## src/rtl/seq_det_prog.sv

```systemverilog
// Programmable serial pattern detector with overlap / non-overlap modes.
// Optional saturating match counter enabled by defining SEQ_DET_COUNT_EN.
module seq_det_prog #(
    parameter  int MAX_LEN = 8,
    parameter  int CNT_W   = 8,
    localparam int LEN_W   = $clog2(MAX_LEN + 1)
) (
    input  logic               clock,
    input  logic               reset,
    input  logic               pat_load,
    input  logic [MAX_LEN-1:0] pat_in,
    input  logic [LEN_W-1:0]   len_in,
    input  logic               overlap_in,
    input  logic               inp,
    input  logic               inp_valid,
    output logic               result,
    output logic [CNT_W-1:0]   match_count,
    output logic               cfg_err
);

    localparam logic [LEN_W-1:0] LMAX = LEN_W'(MAX_LEN);

    logic [MAX_LEN-1:0] r_hist;
    logic [LEN_W-1:0]   r_fill;
    logic [MAX_LEN-1:0] r_pat;
    logic [LEN_W-1:0]   r_len;
    logic               r_ovl;
    logic               r_result;
    logic               r_cfg_err;

    logic [MAX_LEN-1:0] w_hist_n;
    logic [LEN_W-1:0]   w_fill_n;
    logic [MAX_LEN-1:0] w_mask;
    logic               w_match;
    logic               w_len_ok;
    logic               w_sample;

    assign w_hist_n = {r_hist[MAX_LEN-2:0], inp};
    assign w_fill_n = (r_fill >= LMAX) ? LMAX : r_fill + 1'b1;
    // Only the low len bits of history and pattern take part in the compare
    assign w_mask   = ~({MAX_LEN{1'b1}} << r_len);
    assign w_match  = (w_fill_n >= r_len) &&
                      (((w_hist_n ^ r_pat) & w_mask) == '0);
    assign w_len_ok = (len_in != '0) && (len_in <= LMAX);
    assign w_sample = inp_valid && !pat_load;

    always_ff @(posedge clock or posedge reset) begin
        if (reset) begin
            r_hist    <= '0;
            r_fill    <= '0;
            r_pat     <= MAX_LEN'(3'b101);
            r_len     <= LEN_W'(3);
            r_ovl     <= 1'b1;
            r_result  <= 1'b0;
            r_cfg_err <= 1'b0;
        end else begin
            r_cfg_err <= pat_load && !w_len_ok;
            r_result  <= w_sample && w_match;
            if (pat_load) begin
                if (w_len_ok) begin
                    r_pat  <= pat_in;
                    r_len  <= len_in;
                    r_ovl  <= overlap_in;
                    r_hist <= '0;
                    r_fill <= '0;
                end
            end else if (inp_valid) begin
                r_hist <= w_hist_n;
                r_fill <= (w_match && !r_ovl) ? '0 : w_fill_n;
            end
        end
    end

`ifdef SEQ_DET_COUNT_EN
    logic [CNT_W-1:0] r_count;

    always_ff @(posedge clock or posedge reset) begin
        if (reset) begin
            r_count <= '0;
        end else if (w_sample && w_match && (r_count != '1)) begin
            r_count <= r_count + 1'b1;
        end
    end

    assign match_count = r_count;
`else
    assign match_count = '0;
`endif

    assign result  = r_result;
    assign cfg_err = r_cfg_err;

endmodule

```

## config.mk

```make
export PLATFORM = ihp-sg13g2
export DESIGN_NAME = seq_det_prog
export DESIGN_NICKNAME = d
export VERILOG_FILES = /design/src/rtl/seq_det_prog.sv
export SDC_FILE = /design/constraint.sdc
export NUM_CORES = 1
export LEC_CHECK = 0
export BUFFER_PORTS_ARGS = -buffer_cell sg13g2_buf_2
export CAP_MARGIN = 10
export CORE_MARGIN = 17
export CORE_UTILIZATION = 45
export DETAILED_ROUTE_END_ITERATION = 10
export PLACE_DENSITY = 0.68
export SLEW_MARGIN = 10
export SYNTH_ARGS = -nofsm -noshare
export SYNTH_HDL_FRONTEND = slang
export SYNTH_SLANG_ARGS = --single-unit
```

## constraint.sdc

```tcl
create_clock -name clock -period 1.8 [get_ports clock]
set_input_delay 0.36 -clock clock [delete_from_list [all_inputs] [get_ports clock]]
set_output_delay 0.36 -clock clock [all_outputs]
set_load 0.01 [all_outputs]
```

==> summary.md, run 1 <==
| Metric | Value |
|---|---|
| Max-cap viol count | `0` |
| H-tree depth | `2` |
| Post_cts resized | `0` |
| Worst Path Max Fanout | `7` |
| Worst VDD drop | `0.00607 V` |
| Rows | `19` |
| Placeable core area | `5310 um2` |
| RSZ-0062 raised after global routing | `no` |
| Diodes inserted | `0` |
| Fin. max-slew vios | `0` |
| Initial antenna violation count | `0` |
| FMAX | `784 MHz` |
| Synthesized flop and latch total | `26` |
| DR pass1 iterations | `4` |
| Final WL | `4130 um` |
| Worst R2R Start | `r_fill[1]$_DFFE_PP0P_` |
| Metal4 WL | `73 um` |
| Reg2reg end | `result$_DFF_PP0_` |
| Top cell type by total area after synthesis | `dfrbpq_1` |
| Via density | `5.96` |
| Total track usage | `0.0517` |
| Post-CTS Setup Inserts | `0` |
| # fillers | `314` |
| Total grt overflow | `0` |
| Startpoint types | `register` |
| Count of mapped cells out of synthesis | `149` |
| Post-layout min period | `1280 ps` |
| Die height | `109 um` |
| Outcome | `finished, final reports clean` |
| Tcrit/Tclk final | `0.708` |
| Post-route antenna net violation count | `0` |
| DR WL Metal3 | `1730 um` |
| DRT Metal2 WL | `2320 um` |
| First-pass GRT wire length | `6800 um` |
| Origin of the worst setup path | `r_fill[1]$_DFFE_PP0P_` |
| PwrDens | `530 nW/um2` |
| Max-fanout violation count | `0` |
| Routability Congestion | `0.522` |
| Crit path capture type | `register` |
| Leak pwr | `170 nW` |
| Area grow syn2layout | `10.1%` |
| Commonest cells in the netlist | `dfrbpq_1 (26), o21ai_1 (19), nand2_1 (14), inv_1 (10), nand3_1 (10)` |
| DRT iter0 DRCs | `73` |
| R2r setup slk | `520 ps` |
| Endpoints failing setup | `0` |
| Top-count cell post-synth | `dfrbpq_1` |
| Tapcells | `0` |
| Post-route clock skew | `2.52 ps` |
| Setup Crit Path Kind | `reg -> reg` |
| IO Pins | `28` |
| YS warnings | `1` |
| Die area | `11800 um2` |
| Yosys top cell area share | `0.509` |
| Synth Flop Type | `dfrbpq_1` |
| Clk slew on worst S/H paths | `50 ps` |
| Unique masters post-synth | `30` |
| Drt wl/cell | `23.1 um` |
| Share of layout cells above drive strength 1 | `0.173` |
| Clock sink total | `26` |
| CP arrival | `1350 ps` |
| TritonCTS clock tree | `built` |
| Drc violations | `0` |
| Root Buffer Master | `buf_4` |
| Hold-fix buffers, CTS | `0` |
| Clk Latency, worst-skew pair | `190 ps` |
| Worst Path Required | `1870 ps` |
| Final hold vios | `0` |
| Worst-Margin Slew | `243 ps` |
| Area of the multi-input gates | `1020 um2` |
| Via count | `1067` |
| Avg Cell Area, Syn | `16.8 um2` |
| Post-DP HPWL | `3240 um` |
| Vias in the first global route | `1105` |
| Cell Area, Synth | `2500 um2` |
| Clock Tree Buf Depth | `2` |
| Initial core utilization | `0.471` |
| Critical Path Sink | `result$_DFF_PP0_` |
| R2R cell count | `6` |
| Slew margin rel. | `0.903` |
| Register area share after synthesis | `0.509` |
| Fin nets | `197` |
| TNS Setup | `0 ps` |
| Largest net degree at the start of global routing | `9` |
| # port buffers | `19` |
| CTS buffer count | `5` |
| Ranking of synthesized cells by area | `dfrbpq_1 (51%), o21ai_1 (6.9%), mux2_1 (5.1%)` |
| Register Area | `1270 um2` |
| Total power | `1.46 mW` |
| Die Span X | `109 um` |
| Hold Crit Class | `in -> reg` |
-- layout make-up --
cell class / instances / area share
clock inverter: 2 / 0.00395
tie: 8 / 0.0211
sequential: 26 / 0.462
clock buffer: 5 / 0.0264
multi-input combinational: 97 / 0.372
inverter: 11 / 0.0224
timing repair buffer: 30 / 0.0922
-- placed cells by master (no fill, tap or decap), drive strengths merged, types with 2 or more instances in the layout --
master,count
inv,13
tielo,8
a21o,2
nor3,3
mux2,8
dfrbpq,26
buf,35
a221oi,3
nand3,10
a21oi,6
a22oi,4
nand2b,3
xor2,6
o21ai,19
nor2,9
nand2,14
xnor2,3
nor2b,3
-- critical path, cell delays in order, from the launching register on --
cell and delay [ps]:
dfrbpq_1 250, nand3_1 210, nand2_1 80, a21o_1 120, a221oi_1 80, nor4_2 260
nor2b_1 140
-- state kept, by name (all words and copies together), names as in the netlist --
name     cells
r_hist       7
cfg_err      1
r_fill       4
r_len        4
r_ovl        1
r_pat        8
result       1
-- where the power goes --
part           internal (mW)  total, mW  switching, mW
Combinational          0.131      0.263          0.132
Clock                  0.106      0.229          0.123
Sequential             0.899      0.967         0.0681
Total                   1.14       1.46          0.323
-- through the flow --
stage               instance area [um2]  worst slack [ps]  cells  utilization  hold WS (ps)
floorplan                          2550               654    156            -           270
global placement                   2670               437    172        0.503           286
detailed placement                 2670               328    172        0.503           296
CTS                                2750               530    179        0.519           296
global route                       2750               382    179        0.519           292
finish                             2750               525    179        0.519           302
-- kinds of logic after synthesis --
| family | after synthesis | synth area share |
|---|---|---|
| and+or+nand+nor | 46 | 0.162 |
| AOI/OAI and AO/OA | 34 | 0.136 |
| DFF | 26 | 0.509 |
| buffers and inverters | 25 | 0.0790 |
| xor gates and xnor gates | 9 | 0.0522 |
| muxes | 8 | 0.0587 |
| other | 1 | 0.00290 |
-- metal layers --
layer	global-route usage	vias to the layer above	share of wire
Metal1	-	572	-
Metal2	0.143	485	0.56
Metal3	0.0734	10	0.42
Metal4	0	0	0.018
Metal5	0	-	0
-- how the worst min path moves through the flow --
stage | from | slack (ps) | cells past startpoint | endpoint
3_5_place_dp | r_pat[2]$_DFFE_PP1P_ | 300 | 2 | r_pat[2]$_DFFE_PP1P_
4_1_cts | overlap_in | 300 | 2 | r_ovl$_DFFE_PP1P_
2_1_floorplan | r_pat[0]$_DFFE_PP1P_ | 270 | 2 | r_pat[0]$_DFFE_PP1P_
6_report | pat_in[2] | 300 | 2 | r_pat[2]$_DFFE_PP1P_
3_3_place_gp | r_pat[0]$_DFFE_PP1P_ | 290 | 2 | r_pat[0]$_DFFE_PP1P_
5_1_grt | pat_in[2] | 290 | 2 | r_pat[2]$_DFFE_PP1P_
No activity file was read; power rests on OpenSTA's default activity.
==> run 2, diff against run 1 <==
==> constraint.sdc (replaced) <==
create_clock -name clock -period 1.21 [get_ports clock]
set_input_delay 0.242 -clock clock [delete_from_list [all_inputs] [get_ports clock]]
set_output_delay 0.242 -clock clock [all_outputs]
set_load 0.01 [all_outputs]
==> summary.md, run 2 (synthesis results as in run 1) <==
| Metric | Value |
|---|---|
| Hold path startpoint | `overlap_in (was pat_in[2])` |
| Startpoint types | `register (unchanged)` |
| Fin. max-slew vios | `0 (unchanged)` |
| Placed cell area | `2800 um2 (was 2670 um2)` |
| Worst setup margin | `20.4 ps (was 525 ps)` |
| Via density | `5.97 (was 5.96)` |
| Max incr delay on CP | `230 ps (was 260 ps)` |
| CTS buffer count | `5 (unchanged)` |
| # fillers | `298 (was 314)` |
| Diodes inserted | `0 (unchanged)` |
| PwrDens | `759 nW/um2 (was 530 nW/um2)` |
| Max reg flops | `8 (unchanged)` |
| Die Span X | `109 um (unchanged)` |
| Post-layout min period | `1190 ps (was 1280 ps)` |
| Initial core utilization | `0.471 (unchanged)` |
| Drc violations | `0 (unchanged)` |
| Register Area | `1280 um2 (was 1270 um2)` |
| Max-cap viol count | `0 (unchanged)` |
| RSZ-0062 raised after global routing | `yes (was no)` |
| Post-DP HPWL | `3340 um (was 3240 um)` |
| Placeable core area | `5310 um2 (unchanged)` |
| Crit path max-delay cell type | `a221oi_1 (was nor4_2)` |
| Final WL | `4250 um (was 4130 um)` |
| Clk Latency, worst-skew pair | `190 ps (about the same)` |
| Most common cell after layout, fill and taps aside | `dfrbpq_1 (unchanged)` |
| Share of layout cells above drive strength 1 | `0.224 (was 0.173)` |
| Hold Crit Class | `in -> reg (unchanged)` |
| Sequential share of power | `0.642 (was 0.663)` |
| Final non-filler cell area | `2940 um2 (was 2750 um2)` |
| Via count | `1147 (was 1067)` |
| TritonCTS clock tree | `built (unchanged)` |
| H-tree depth | `2 (unchanged)` |
| Worst Path Max Fanout | `6 (was 7)` |
| Net Sw Power | `0.493 mW (was 0.323 mW)` |
| Origin of the worst setup path | `r_len[3]$_DFFE_PP0P_ (was r_fill[1]$_DFFE_PP0P_)` |
| Largest regs | `r_pat: 8 flops, r_hist: 7 flops (unchanged)` |
| Clock power share | `0.151 (was 0.157)` |
| # port buffers | `19 (unchanged)` |
| Worst Path Required | `1270 ps (was 1870 ps)` |
| DRT Metal2 WL | `2370 um (was 2320 um)` |
| Sw Ratio | `0.220 (was 0.221)` |
| CP arrival | `1250 ps (was 1350 ps)` |
| First-pass GRT wire length | `7010 um (was 6800 um)` |
| CP top delay family | `simple AND/OR/NAND/NOR gates (unchanged)` |
| Crit-path cells | `inv_2 > nand3_1 > a221oi_1 > nor2_1 > nor4_2 > buf_2 > nor2b_1 (was nand3_1 > nand2_1 > a21o_1 > a221oi_1 > nor4_2 > nor2b_1)` |
| Internal power | `1.74 mW (was 1.14 mW)` |
| Area of the multi-input gates | `1020 um2 (unchanged)` |
| Worst R2R Start | `r_len[3]$_DFFE_PP0P_ (was r_fill[1]$_DFFE_PP0P_)` |
| Combinational Power Share | `0.207 (was 0.180)` |
| Drt wl/cell | `22.1 um (was 23.1 um)` |
| Initial antenna violation count | `0 (unchanged)` |
| Crit path capture type | `register (unchanged)` |
| Worst VDD drop | `0.00466 V (was 0.00607 V)` |
| Root Buffer Master | `buf_4 (unchanged)` |
| Largest Register | `r_pat (unchanged)` |
| Metal4 WL | `122 um (was 73 um)` |
| Vias in the first global route | `1151 (was 1105)` |
| Worst-Margin Slew | `241 ps (was 243 ps)` |
| IO Pins | `28 (unchanged)` |
| Max-fanout violation count | `0 (unchanged)` |
| Endpoints failing setup | `0 (unchanged)` |
| Most frequent cells in the layout | `dfrbpq_1 (21), buf_2 (20), o21ai_1 (19), buf_1 (16), nand2_1 (14) (was dfrbpq_1 (26), buf_2 (20), o21ai_1 (19), nand2_1 (14), inv_1 (12))` |
| FMAX | `841 MHz (was 784 MHz)` |
| Setup Crit Path Kind | `reg -> reg (unchanged)` |
| Area grow syn2layout | `17.7% (was 10.1%)` |
| Slew margin rel. | `0.904 (was 0.903)` |
| Outcome | `finished, final reports clean (unchanged)` |
| DRT iter0 DRCs | `109 (was 73)` |
| Post-Place Worst Slack | `-12.6 ps (was 328 ps)` |
| Fin nets | `210 (was 197)` |
| Clk slew on worst S/H paths | `50 ps (about the same)` |
| DR pass1 iterations | `4 (unchanged)` |
| Tapcells | `0 (unchanged)` |
| Leak pwr | `164 nW (was 170 nW)` |
| Total track usage | `0.0520 (was 0.0517)` |
| Final hold vios | `0 (unchanged)` |
| Hold-fix buffers, CTS | `0 (unchanged)` |
| Total power | `2.24 mW (was 1.46 mW)` |
| Die area | `11800 um2 (unchanged)` |
| Tcrit/Tclk final | `0.983 (was 0.708)` |
| Worst Path Buf+Inv | `2 (was 0)` |
| WHS | `186 ps (was 302 ps)` |
| DR WL Metal3 | `1730 um (about the same)` |
| Total grt overflow | `0 (unchanged)` |
| Post-route antenna net violation count | `0 (unchanged)` |
| Post-route clock skew | `1.47 ps (was 2.52 ps)` |
| Clock Tree Buf Depth | `2 (unchanged)` |
| Largest net degree at the start of global routing | `9 (unchanged)` |
| Clock sink total | `26 (unchanged)` |
| Die height | `109 um (unchanged)` |
| TNS Setup | `0 ps (unchanged)` |
| Rows | `19 (unchanged)` |
| Routability Congestion | `0.505 (was 0.522)` |
## run 2: cell type report
cell class              instances  area share
clock buffers                   5      0.0246
tie cells                       8      0.0197
multi-input cells              97       0.348
clock inverters                 2     0.00370
inverters                      11      0.0209
repair buffers                 43       0.148
flip-flops and latches         26       0.436
## run 2: timing repair
item / 4_1_cts / 5_1_grt
endpoints found under the setup margin: 2 / 5
setup buffers: 1 / 4
resized for setup: 1 / 4
pin swaps: 1 / 5
gates cloned: 0 / 0
## run 2: final timing paths
check | end | slack, ps | depth (start not counted)
min in group asynchronous | r_pat[0]$_DFFE_PP1P_ | 450 | 2
max in group asynchronous | r_pat[3]$_DFFE_PP0P_ | 640 | 3
worst min register to register | r_pat[2]$_DFFE_PP1P_ | 300 | 2
worst min-delay path | r_ovl$_DFFE_PP1P_ | 190 | 2
worst max register to register | result$_DFF_PP0_ | 20 | 7
worst max-delay path | result$_DFF_PP0_ | 20 | 7
## run 2: per-stage QoR
stage,instances,utilization
3_5_place_dp,180,0.527
2_1_floorplan,156,-
3_3_place_gp,180,0.527
6_report,192,0.555
5_1_grt,192,0.555
4_1_cts,188,0.545
## run 2: routing by layer
metal	global-route usage	share of wire	up-vias
Metal5	0	0.0064	-
Metal4	0	0.029	3
Metal3	0.0758	0.41	24
Metal2	0.141	0.56	517
Metal1	-	-	603
## run 2: power by group through the flow
stage               Combinational (mW)  Clock [mW]  Sequential (mW)
finish                           0.463       0.337             1.44
global route                     0.507       0.378             1.45
CTS                              0.438       0.347             1.43
detailed placement               0.432           0             1.45
global placement                 0.416           0             1.44
floorplan                        0.321           0             1.42
==> run 3, diff against run 2 <==
--- a/config.mk
+++ b/config.mk
@@ -10,6 +10,7 @@
 export CORE_MARGIN = 17
 export CORE_UTILIZATION = 45
 export DETAILED_ROUTE_END_ITERATION = 10
+export GPL_TIMING_DRIVEN = 0
 export PLACE_DENSITY = 0.68
 export SLEW_MARGIN = 10
 export SYNTH_ARGS = -nofsm -noshare
==> summary.md, run 3 (synthesis results as in run 1) <==
| Metric | Value |
|---|---|
| Reg2reg end | `result$_DFF_PP0_ (unchanged)` |
| Worst hold path endpoint | `r_ovl$_DFFE_PP1P_ (unchanged)` |
| Max reg flops | `8 (unchanged)` |
| Clk Latency, worst-skew pair | `190 ps (about the same)` |
| Clock sink total | `26 (unchanged)` |
| Post-DP HPWL | `3440 um (was 3340 um)` |
| Total track usage | `0.0552 (was 0.0520)` |
| Diodes inserted | `0 (unchanged)` |
| # port buffers | `19 (unchanged)` |
| Rows | `19 (unchanged)` |
| Max-fanout violation count | `0 (unchanged)` |
| DRT iter0 DRCs | `96 (was 109)` |
| Largest net degree at the start of global routing | `9 (unchanged)` |
| Fin. max-slew vios | `0 (unchanged)` |
| Die height | `109 um (unchanged)` |
| First-pass GRT wire length | `7290 um (was 7010 um)` |
| Root Buffer Master | `buf_4 (unchanged)` |
| Finished Core Util | `0.560 (was 0.555)` |
| Outcome | `finished, final reports clean (unchanged)` |
| Via count | `1159 (was 1147)` |
| Hold Crit Class | `in -> reg (unchanged)` |
| H-tree depth | `2 (unchanged)` |
| Endpoints failing setup | `0 (unchanged)` |
| Worst R2R Start | `r_len[1]$_DFFE_PP1P_ (was r_len[3]$_DFFE_PP0P_)` |
| Final hold vios | `0 (unchanged)` |
| Largest regs | `r_pat: 8 flops, r_hist: 7 flops (unchanged)` |
| Tapcells | `0 (unchanged)` |
| Setup Crit Path Kind | `reg -> reg (unchanged)` |
| Crit path capture type | `register (unchanged)` |
| TritonCTS clock tree | `built (unchanged)` |
| Drc violations | `0 (unchanged)` |
| DR pass1 iterations | `4 (unchanged)` |
| Hold-fix buffers, CTS | `0 (unchanged)` |
| Post-route insts no fill | `200 (was 192)` |
| Initial antenna violation count | `0 (unchanged)` |
| Total power | `2.25 mW (was 2.24 mW)` |
| Via density | `5.80 (was 5.97)` |
| Total grt overflow | `0 (unchanged)` |
| Tcrit/Tclk final | `0.969 (was 0.983)` |
| Post-route antenna net violation count | `0 (unchanged)` |
| Worst Path Required | `1290 ps (was 1270 ps)` |
| R2r setup slk | `40 ps (was 20 ps)` |
| PwrDens | `756 nW/um2 (was 759 nW/um2)` |
| Largest Register | `r_pat (unchanged)` |
| Slew margin rel. | `0.900 (was 0.904)` |
| Die area | `11800 um2 (unchanged)` |
| Leak pwr | `161 nW (was 164 nW)` |
| Drt wl/cell | `23.0 um (was 22.1 um)` |
| CTS buffer count | `5 (unchanged)` |
| Worst hold path depth | `2 (unchanged)` |
| Placeable core area | `5310 um2 (unchanged)` |
| CP arrival | `1250 ps (about the same)` |
| # fillers | `301 (was 298)` |
| TNS Setup | `0 ps (unchanged)` |
| Worst-Margin Slew | `250 ps (was 241 ps)` |
| Die Span X | `109 um (unchanged)` |
| FMAX | `853 MHz (was 841 MHz)` |
| Clock Tree Buf Depth | `2 (unchanged)` |
| Worst Path Max Fanout | `7 (was 6)` |
| Final WL | `4610 um (was 4250 um)` |
| Max-cap viol count | `0 (unchanged)` |
| Initial core utilization | `0.471 (unchanged)` |
| Hold path startpoint | `overlap_in (unchanged)` |
| Clk slew on worst S/H paths | `50 ps (about the same)` |
| Post-layout min period | `1170 ps (was 1190 ps)` |
| IO Pins | `28 (unchanged)` |
| Fin nets | `218 (was 210)` |
| Startpoint types | `register (unchanged)` |
| Most frequent cells in the layout | `buf_2 (23), buf_1 (23), dfrbpq_1 (20), o21ai_1 (19), nand2_1 (14) (was dfrbpq_1 (21), buf_2 (20), o21ai_1 (19), buf_1 (16), nand2_1 (14))` |
| WHS | `184 ps (was 186 ps)` |
| Post-route clock skew | `5.75 ps (was 1.47 ps)` |
| Vias in the first global route | `1176 (was 1151)` |
| RSZ-0062 raised after global routing | `yes (unchanged)` |
| R2R cell count | `7 (unchanged)` |
| Worst VDD drop | `0.00548 V (was 0.00466 V)` |
| Area grow syn2layout | `18.8% (was 17.7%)` |
| Routability Congestion | `0.518 (was 0.505)` |
| Placed Instances | `185 (was 180)` |
| Share of layout cells above drive strength 1 | `0.225 (was 0.224)` |
[run 3: metrics by stage]
| step | setup WS [ps] | instance area (um2) |
|---|---|---|
| after floorplan | 149 | 2550 |
| after global placement | -7.70 | 2730 |
| after detailed placement | -324 | 2800 |
| after CTS | 6.79 | 2910 |
| after global routing | -41.3 | 2970 |
| final | 37.7 | 2970 |
[run 3: layout make-up]
cell class	count	area (um2)	area share
Buffer	13	112	0.0379
Sequential cell	26	1280	0.432
Clock inverter	2	10.9	0.00366
Multi-Input combinational cell	97	1020	0.344
Clock buffer	5	72.6	0.0244
Tie cell	8	58.1	0.0195
Timing Repair Buffer	38	345	0.116
Inverter	11	65.3	0.0220
[run 3: metal layers]
metal	up-vias	track usage	wire length (um)
Metal5	-	0	0
Metal4	0	0	138
Metal3	41	0.0856	1920
Metal2	507	0.143	2550
Metal1	611	-	-
[run 3: worst max-delay path: stages, from the launching register on]
cell	delay [ps]
dfrbpq_2	200
buf_8	80
nand3_1	80
a221oi_1	190
a21oi_1	120
nor4_2	150
buf_2	130
nor2b_1	100
[run 3: repair_timing]
| action | CTS | global route |
|---|---|---|
| resized for setup | 5 | 10 |
| setup buffers | 1 | 8 |
| endpoints found under the setup margin | 16 | 16 |
| pin swaps | 4 | 8 |
| cloned | 0 | 0 |
[run 3: worst max path at each step]
stage | start | endpoint | slack, ps | depth (start not counted)
floorplan | r_fill[1]$_DFFE_PP0P_ | result$_DFF_PP0_ | 150 | 6
global placement | len_in[2] | r_len[1]$_DFFE_PP1P_ | -8 | 8
detailed placement | len_in[2] | r_pat[5]$_DFFE_PP0P_ | -320 | 9
CTS | r_fill[1]$_DFFE_PP0P_ | result$_DFF_PP0_ | 7 | 7
global route | r_len[1]$_DFFE_PP1P_ | result$_DFF_PP0_ | -40 | 7
finish | r_len[1]$_DFFE_PP1P_ | result$_DFF_PP0_ | 40 | 7
[run 3: where the power goes]
group | internal (mW) | switching, mW | total [mW]
sequential | 1.35 | 0.103 | 1.45
clock | 0.158 | 0.184 | 0.342
combinational | 0.232 | 0.222 | 0.454
